<file path="config.mk">
export PLATFORM = ihp-sg13g2
export DESIGN_NAME = usb_nrzi_tx
export DESIGN_NICKNAME = d
export VERILOG_FILES = /design/src/rtl/usb_nrzi_tx.sv
export SDC_FILE = /design/constraint.sdc
export NUM_CORES = 1
export LEC_CHECK = 0
export ABC_AREA = 1
export BUFFER_PORTS_ARGS = -buffer_cell sg13g2_buf_2
export CAP_MARGIN = 10
export CORE_AREA = 20 20 83 86
export CTS_BUF_LIST = sg13g2_buf_2 sg13g2_buf_4 sg13g2_buf_8
export CTS_CLUSTER_DIAMETER = 50
export DETAILED_ROUTE_END_ITERATION = 10
export DIE_AREA = 0 0 103 106
export SETUP_SLACK_MARGIN = 0.5
export SYNTH_ARGS = -nofsm -noshare
export SYNTH_HDL_FRONTEND = slang
export SYNTH_SLANG_ARGS = --single-unit
</file>
<file path="constraint.sdc">
create_clock -name clk -period 1.3 [get_ports clk]
set_input_delay 0.13 -clock clk [delete_from_list [all_inputs] [get_ports clk]]
set_output_delay 0.13 -clock clk [all_outputs]
set_load 0.02 [all_outputs]
</file>
<file path="src/rtl/usb_nrzi_tx.sv">
// -----------------------------------------------------------------------------
// usb_nrzi_tx
//   USB transmit line encoder. Takes the stuffed serial bitstream (one bit per
//   clock) from the bit stuffer, NRZI-encodes it onto the D+/D- pair as J/K
//   states, appends End-of-Packet (SE0 for EOP_SE0_BITS bit times, then one J)
//   on request, and returns the line to idle J with the driver disabled.
//   One clk cycle is one bit time. All outputs are registered.
//
// Parameters
//   LOW_SPEED     0: J = (dp=1, dm=0); 1: J = (dp=0, dm=1). K is the inverse.
//   EOP_SE0_BITS  number of SE0 bit times in the EOP (1..7).
//
// Ports
//   clk       in   bit-rate clock
//   nRST      in   asynchronous active-low reset
//   in_bit    in   stuffed data bit
//   in_valid  in   in_bit carries a bit this cycle
//   eop_req   in   single-cycle EOP request after the last data bit
//   tx_dp     out  D+ drive value
//   tx_dm     out  D- drive value
//   tx_oe     out  output-driver enable
//   eop_done  out  pulse while the final EOP J is driven
//   tx_err    out  pulse on a protocol violation (stray eop_req / late bit)
// -----------------------------------------------------------------------------
module usb_nrzi_tx #(
    parameter bit          LOW_SPEED    = 1'b0,
    parameter int unsigned EOP_SE0_BITS = 2
) (
    input  logic clk,
    input  logic nRST,
    input  logic in_bit,
    input  logic in_valid,
    input  logic eop_req,
    output logic tx_dp,
    output logic tx_dm,
    output logic tx_oe,
    output logic eop_done,
    output logic tx_err
);

    localparam logic       J_DP     = !LOW_SPEED;
    localparam logic       J_DM     = LOW_SPEED;
    localparam logic [2:0] SE0_LAST = 3'(EOP_SE0_BITS);

    typedef enum logic [1:0] {
        IDLE,
        DATA,
        EOP_SE0,
        EOP_J
    } state_t;

    state_t     state;
    logic       nrzi_level;   // 1 = J, 0 = K
    logic       eop_pend;
    logic [2:0] se0_cnt;
    logic       next_level;

    // Line pair {dp, dm} for an NRZI level.
    function automatic logic [1:0] line_pair(input logic level);
        return level ? {J_DP, J_DM} : {!J_DP, !J_DM};
    endfunction

    // NRZI: a 0 toggles the line, a 1 holds it.
    assign next_level = in_bit ? nrzi_level : !nrzi_level;

    always_ff @(posedge clk or negedge nRST) begin
        if (!nRST) begin
            state          <= IDLE;
            nrzi_level     <= 1'b1;
            eop_pend       <= 1'b0;
            se0_cnt        <= 3'd0;
            {tx_dp, tx_dm} <= line_pair(1'b1);
            tx_oe          <= 1'b0;
            eop_done       <= 1'b0;
            tx_err         <= 1'b0;
        end else begin
            eop_done <= 1'b0;
            tx_err   <= 1'b0;
            case (state)
                IDLE: begin
                    {tx_dp, tx_dm} <= line_pair(1'b1);
                    tx_oe          <= 1'b0;
                    // EOP with no packet in flight is meaningless; flag it.
                    tx_err         <= eop_req;
                    if (in_valid) begin
                        // Encoding starts from J, so the new level equals the bit.
                        state          <= DATA;
                        tx_oe          <= 1'b1;
                        nrzi_level     <= in_bit;
                        {tx_dp, tx_dm} <= line_pair(in_bit);
                    end
                end
                DATA: begin
                    if (in_valid) begin
                        nrzi_level     <= next_level;
                        {tx_dp, tx_dm} <= line_pair(next_level);
                        if (eop_req) eop_pend <= 1'b1;
                    end else if (eop_pend) begin
                        // Stuffer has drained: begin the SE0 run.
                        state          <= EOP_SE0;
                        se0_cnt        <= 3'd1;
                        {tx_dp, tx_dm} <= 2'b00;
                    end else if (eop_req) begin
                        eop_pend <= 1'b1;
                    end
                    // in_valid low with nothing pending: pair is held (stall).
                end
                EOP_SE0: begin
                    tx_err <= in_valid;
                    if (se0_cnt == SE0_LAST) begin
                        state          <= EOP_J;
                        {tx_dp, tx_dm} <= line_pair(1'b1);
                        eop_done       <= 1'b1;
                    end else begin
                        se0_cnt        <= se0_cnt + 3'd1;
                        {tx_dp, tx_dm} <= 2'b00;
                    end
                end
                EOP_J: begin
                    tx_err         <= in_valid;
                    state          <= IDLE;
                    tx_oe          <= 1'b0;
                    eop_pend       <= 1'b0;
                    nrzi_level     <= 1'b1;
                    se0_cnt        <= 3'd0;
                    {tx_dp, tx_dm} <= line_pair(1'b1);
                end
                default: state <= IDLE;
            endcase
        end
    end

endmodule

</file>
==> results of run 1 <==
per-stage QoR:
| step | instances | total power, mW | setup WS [ns] |
|---|---|---|---|
| after floorplan | 87 | 1.29 | 0.526 |
| final | 112 | 1.59 | 0.503 |
| after global placement | 97 | 1.30 | 0.357 |
| after detailed placement | 97 | 1.31 | 0.336 |
| after CTS | 104 | 1.49 | 0.494 |
| after global routing | 112 | 1.70 | 0.448 |
state kept, by name, indices dropped and copies added (netlist names):
register / flops
nrzi_level: 1
tx_dp: 1
eop_done: 1
tx_err: 1
state: 2
tx_oe: 1
se0_cnt: 3
tx_dm: 1
eop_pend: 1
where the power goes:
part           internal, mW  switching (mW)
registers             0.736          0.0967
clock network        0.0463          0.0722
logic                 0.279           0.358
Yosys cell counts:
| library cell | count |
|---|---|
| inv_2 | 2 |
| o21ai_1 | 6 |
| nand2_1 | 25 |
| inv_8 | 1 |
| buf_16 | 2 |
| inv_1 | 11 |
| nand4_1 | 1 |
| nand3_1 | 6 |
| nor3_2 | 1 |
| a21o_1 | 1 |
| nand2b_1 | 1 |
| a21oi_1 | 4 |
| xnor2_1 | 1 |
| dfrbpq_1 | 12 |
| nand2_2 | 1 |
| nor2_2 | 2 |
| nand3b_1 | 1 |
| nor3_1 | 1 |
| nor2_1 | 8 |
layer usage:
| metal | up-vias | GRT usage (%) |
|---|---|---|
| Metal5 | - | 0 |
| Metal4 | 0 | 0 |
| Metal3 | 18 | 3.82 |
| Metal2 | 263 | 8.18 |
| Metal1 | 330 | - |
path summary, 6_finish.rpt:
check / endpoint / cells past startpoint
max: se0_cnt[0] / 5
min: tx_err / 2
max reg2reg: se0_cnt[0] / 5
min reg2reg: tx_oe / 2
max in group asynchronous: tx_oe / 2
min in group asynchronous: state[1] / 1
cell type report:
type,instances,area (sq um)
Fill cell,261,2300
Sequential cell,12,599
Multi-Input combinational cell,59,537
Timing Repair Buffer,24,210
Inverter,14,96.2
Clock buffer,3,27.2
cells by family (layout without fill, tap and decap cells):
| kind of cell | Yosys count | count (layout) |
|---|---|---|
| AOI/OAI and AO/OA | 11 | 11 |
| and+or+nand+nor | 47 | 47 |
| xor gates and xnor gates | 1 | 1 |
| buffers and inverters | 16 | 41 |
| DFF | 12 | 12 |
what timing repair did:
| item | CTS | global route |
|---|---|---|
| setup buffers | 4 | 8 |
| setup endpoints to repair | 9 | 10 |
| resized for setup | 6 | 14 |
| pin swaps | 3 | 8 |
==> impl_metrics.ini, run 1 <==
[flow_run]
maxCapViolCount = 0

[logic_synthesis]
yosys-top-cells-area = dfrbpq_1 (46%), nand2_1 (14%), buf_16 (7.1%)
seq_area_frac_synth_pct = 46.2
yosysWarningCount = 1
synthDominantCellAreaShare_pct = 46.2
synth_top_cell_by_area = dfrbpq_1
synth_nets = 92
synth_comb_area_leader = simple AND/OR/NAND/NOR gates
synth-seq-cells = 12
muxShareOfSynthArea_pct = 0
synth_xor_area_share_pct = 1.14
synth.cell_area_sq_um = 1270
yosysUniqueCellTypes = 19
syn_inst = 87
synth_compound_area_share_pct = 8.12
syn_avg_cell_area_sq_um = 14.6
synth-simple-area-share_pct = 30.2

[placement]
placed_area_sq_um = 1290
gp_congestion = 0.469
place_hpwl_um = 1540
port-buffer-count = 9

[floorplanning]
num_rows = 16
coreArea_sq_um = 3770
ioPinCount = 10
fp.dieH_um = 106
nWellTaps = 0
start_util_pct = 33.8
dieArea_sq_um = 10900
die_x_um = 103

[detailed_routing]
post_drt_wl_per_cell_um = 19.2
viasPerCell = 5.46
routed-wl-metal3_um = 815
drt-total-wl_um = 2150
drt-initial-drc-count = 61
num_vias = 611
route.layer.metal2.wl_um = 1250
drc = 0
postRouteAntennaNets = 0
dr.max_layer_used = Metal4
drt-pass1-iter-count = 4
wl_metal4_um = 89

[pwr]
pwr_density_cell_nw_per_um2 = 1080
vdd_drop_max_v = 0.00629
leakagePower_nw = 148

[global_route]
grt_usage_pct = 2.83
grt_pass1_wl_um = 3350
grt_remaining_overflow = 0
grt_pass1_vias = 565
grt_start_max_net_pins = 9
grt_antenna_before_repair = 0

[clocking]
cts_buffers = 3
clk_latency_ns = 0.17
cts.sinks = 12
htree_levels = 1
hold_buffers = 0
cts.clk_slew.worst_paths_ns = 0.07
clock_tree.root_cell = buf_2
clk_path_buf_depth = 2
cts_tree = done

[worst_setup_path]
reg2reg_slack_ns = 0.50
setup.worst_path.start_class = register
reg2reg_from = state[0]
cp_data_arrival_time_ns = 0.84
crit_family = flip-flops
crit_fanout = 7
crit_path_end_kind = register
crit_start = state[0]
crit_chain = buf_2 -> buf_1 -> o21ai_1 -> nand3_1 -> nand2_1
crit_type = register to register
cp.buffers_inverters = 2
crit_slowest_cell = dfrbpq_2
cp.required_ns = 1.35
max_stage_delay_ns = 0.26

[sta]
finalCritPeriodShare_pct = 61.3
period_minus_slack_ns = 0.797
hold_ws_ns = 0.155
grt_setup_unrepaired = yes
fin_skew_ns = 0.00701
relSlewSlack_pct = 92.9
slew_violations = 0
max_freq_ghz = 1.26
drv_fanout = 0
setup_tns_ns = 0
finalHoldViolations = 0
finalSetupViolations = 0
worst_pin_slew_ns = 0.177

[final_layout]
final_cell_mix = nand2_1 (22), buf_2 (14), buf_1 (12)
final_cell_area_sq_um = 1470
layout.nets = 119
final_common_cell = nand2_1
area.growth.synth_to_final_pct = 15.4
final_util_pct = 38.9
n_antenna_cell = 0
drive_gt1_share_pct = 33.9

[status]
status = complete, no violations

[min_path]
hold_path_class = input port to register
worstHoldStart = eop_req
(Power assumes the default switching activity.)
==> inputs of run 2 (changes only) <==
==> constraint.sdc (replaced) <==
create_clock -name clk -period 0.8 [get_ports clk]
set_input_delay 0.08 -clock clk [delete_from_list [all_inputs] [get_ports clk]]
set_output_delay 0.08 -clock clk [all_outputs]
set_load 0.02 [all_outputs]
==> run 2 against run 1 <==
Against the previous run:
- the run now ends with negative setup slack unresolved
- clock skew is 0.0060 ns lower
- sequential share of layout area is 4.2 points lower
- combinational power rose by 110%
- first-iteration DRC count down 39%
- routed wire length up 15%
- utilization up 4.4 points
- setup slack worse by 0.55 ns
- critical endpoint is now se0_cnt[1]
- largest cell class unchanged
==> impl_metrics.ini, run 2 (synthesized netlist as in run 1, its figures left out) <==
[floorplanning]
ioPinCount = 10
coreArea_sq_um = 3770
fp.dieH_um = 106
dieArea_sq_um = 10900
die_x_um = 103
num_rows = 16
start_util_pct = 33.8
nWellTaps = 0

[detailed_routing]
drt-total-wl_um = 2480
drt-initial-drc-count = 37
post_drt_wl_per_cell_um = 20.3
drt-pass1-iter-count = 4
viasPerCell = 5.57
num_vias = 679
drc = 0
postRouteAntennaNets = 0

[sta]
max_freq_ghz = 1.19
worst_pin_slew_ns = 0.167
finalSetupViolations = 6
worst_slack_ns = -0.0438
finalCritPeriodShare_pct = 105
finalHoldViolations = 0
drv_fanout = 0
setup_tns_ns = -0.0828
fin_skew_ns = 0.00105
grt_setup_unrepaired = yes
slew_violations = 0
period_minus_slack_ns = 0.844
relSlewSlack_pct = 93.3

[global_route]
grt_usage_pct = 3.33
grt_remaining_overflow = 0
grt_pass1_wl_um = 3920
grt_start_max_net_pins = 9
grt_pass1_vias = 662
grt_antenna_before_repair = 0

[clocking]
cts.sinks = 12
clk_latency_ns = 0.17
cts_tree = done
cts.clk_slew.worst_paths_ns = 0.07
clock_tree.root_cell = buf_2
htree_levels = 1
cts_buffers = 3
clk_path_buf_depth = 2

[placement]
gp_congestion = 0.453
pre_cts_slack_ns = -0.00179
place_inst = 105
port-buffer-count = 9
place_hpwl_um = 1700

[worst_setup_path]
crit_type = register to register
reg2reg_from = state[0]
cp.required_ns = 0.86
crit_top_cell = nand2_1
cp_data_arrival_time_ns = 0.90
crit_fanout = 7
crit_chain = inv_8 -> buf_1 -> nand2_1 -> nor3_1 -> nand3_1 -> nand2_1
setup.worst_path.start_class = register
crit_start = state[0]
crit_path_end_kind = register
max_stage_delay_ns = 0.26
crit_slowest_cell = dfrbpq_2

[pwr]
power_mw = 2.93
pwr_density_cell_nw_per_um2 = 1790
leakagePower_nw = 145
vdd_drop_max_v = 0.0394

[final_layout]
n_antenna_cell = 0
reg_top3 = se0_cnt (3), state (2)
regMostFlops = se0_cnt
final_util_pct = 43.4
final_cells = 122
area.growth.synth_to_final_pct = 28.5
drive_gt1_share_pct = 39.3
largest_reg_flops = 3
final_common_cell = nand2_1
final_cell_mix = nand2_1 (19), buf_1 (17), buf_2 (13)
layout.nets = 128

[flow_run]
maxCapViolCount = 0

[status]
failed_checks = negative setup slack
status = complete, but fails checks

[min_path]
hold_path_class = input port to asynchronous set/reset pin
[run 2: cell types whose count changed in the layout (fill, tap and decap cells not counted), moves of 3 or more]
cell	previous run	this run
buf_1	12	17
buf_8	1	6
inv_2	4	8
inv_1	9	5
nand2_2	4	7
nand2_1	22	19
[run 2: worst max-delay path: cells and delay by family (launching register included)]
family        cells  cell delay [ns]
buf+inv           2             0.14
flops             1             0.26
simple gates      4             0.32
[run 2: worst paths after layout]
path,slack (ns),end,cells past startpoint
max,-0.04,se0_cnt[1],6
min,0.12,tx_dm,1
max reg2reg,-0.04,se0_cnt[1],6
min reg2reg,0.32,tx_dm,2
max in group asynchronous,0.51,se0_cnt[1],2
min in group clk,0.12,tx_err,2
[run 2: power breakdown]
group / internal (mW) / switching [mW]
logic: 0.658 / 0.683
registers: 1.20 / 0.162
clock network: 0.0989 / 0.128
total: 1.95 / 0.973
[run 2: per-stage QoR]
stage          hold slack, ns  cell area, sq um
6_report                0.116              1640
5_1_grt                0.0951              1640
4_1_cts                 0.103              1550
3_5_place_dp            0.280              1380
3_3_place_gp            0.276              1380
2_1_floorplan           0.177              1280
[run 2: repair_timing]
item | in CTS | in global routing
endpoints found under the setup margin | 25 | 17
pin swaps | 10 | 8
setup buffers | 10 | 3
gates resized for setup | 15 | 11
hold buffers | 0 | 0
[run 2: layer usage]
| layer | part of all wire, % | GRT usage (%) | wire length, um | vias up |
|---|---|---|---|---|
| Metal1 | - | - | - | 354 |
| Metal2 | 56 | 9.52 | 1390 | 292 |
| Metal3 | 37 | 4.54 | 924 | 33 |
| Metal4 | 6.9 | 0.0460 | 170 | 0 |
| Metal5 | 0 | 0 | 0 | - |
[run 2: layout make-up]
cell class                      count  area (sq um)
Inverter                           14           103
Sequential cell                    12           599
Fill cell                         230          2140
Timing Repair Buffer               33           361
Multi-Input combinational cell     59           537
Clock buffer                        4          36.3
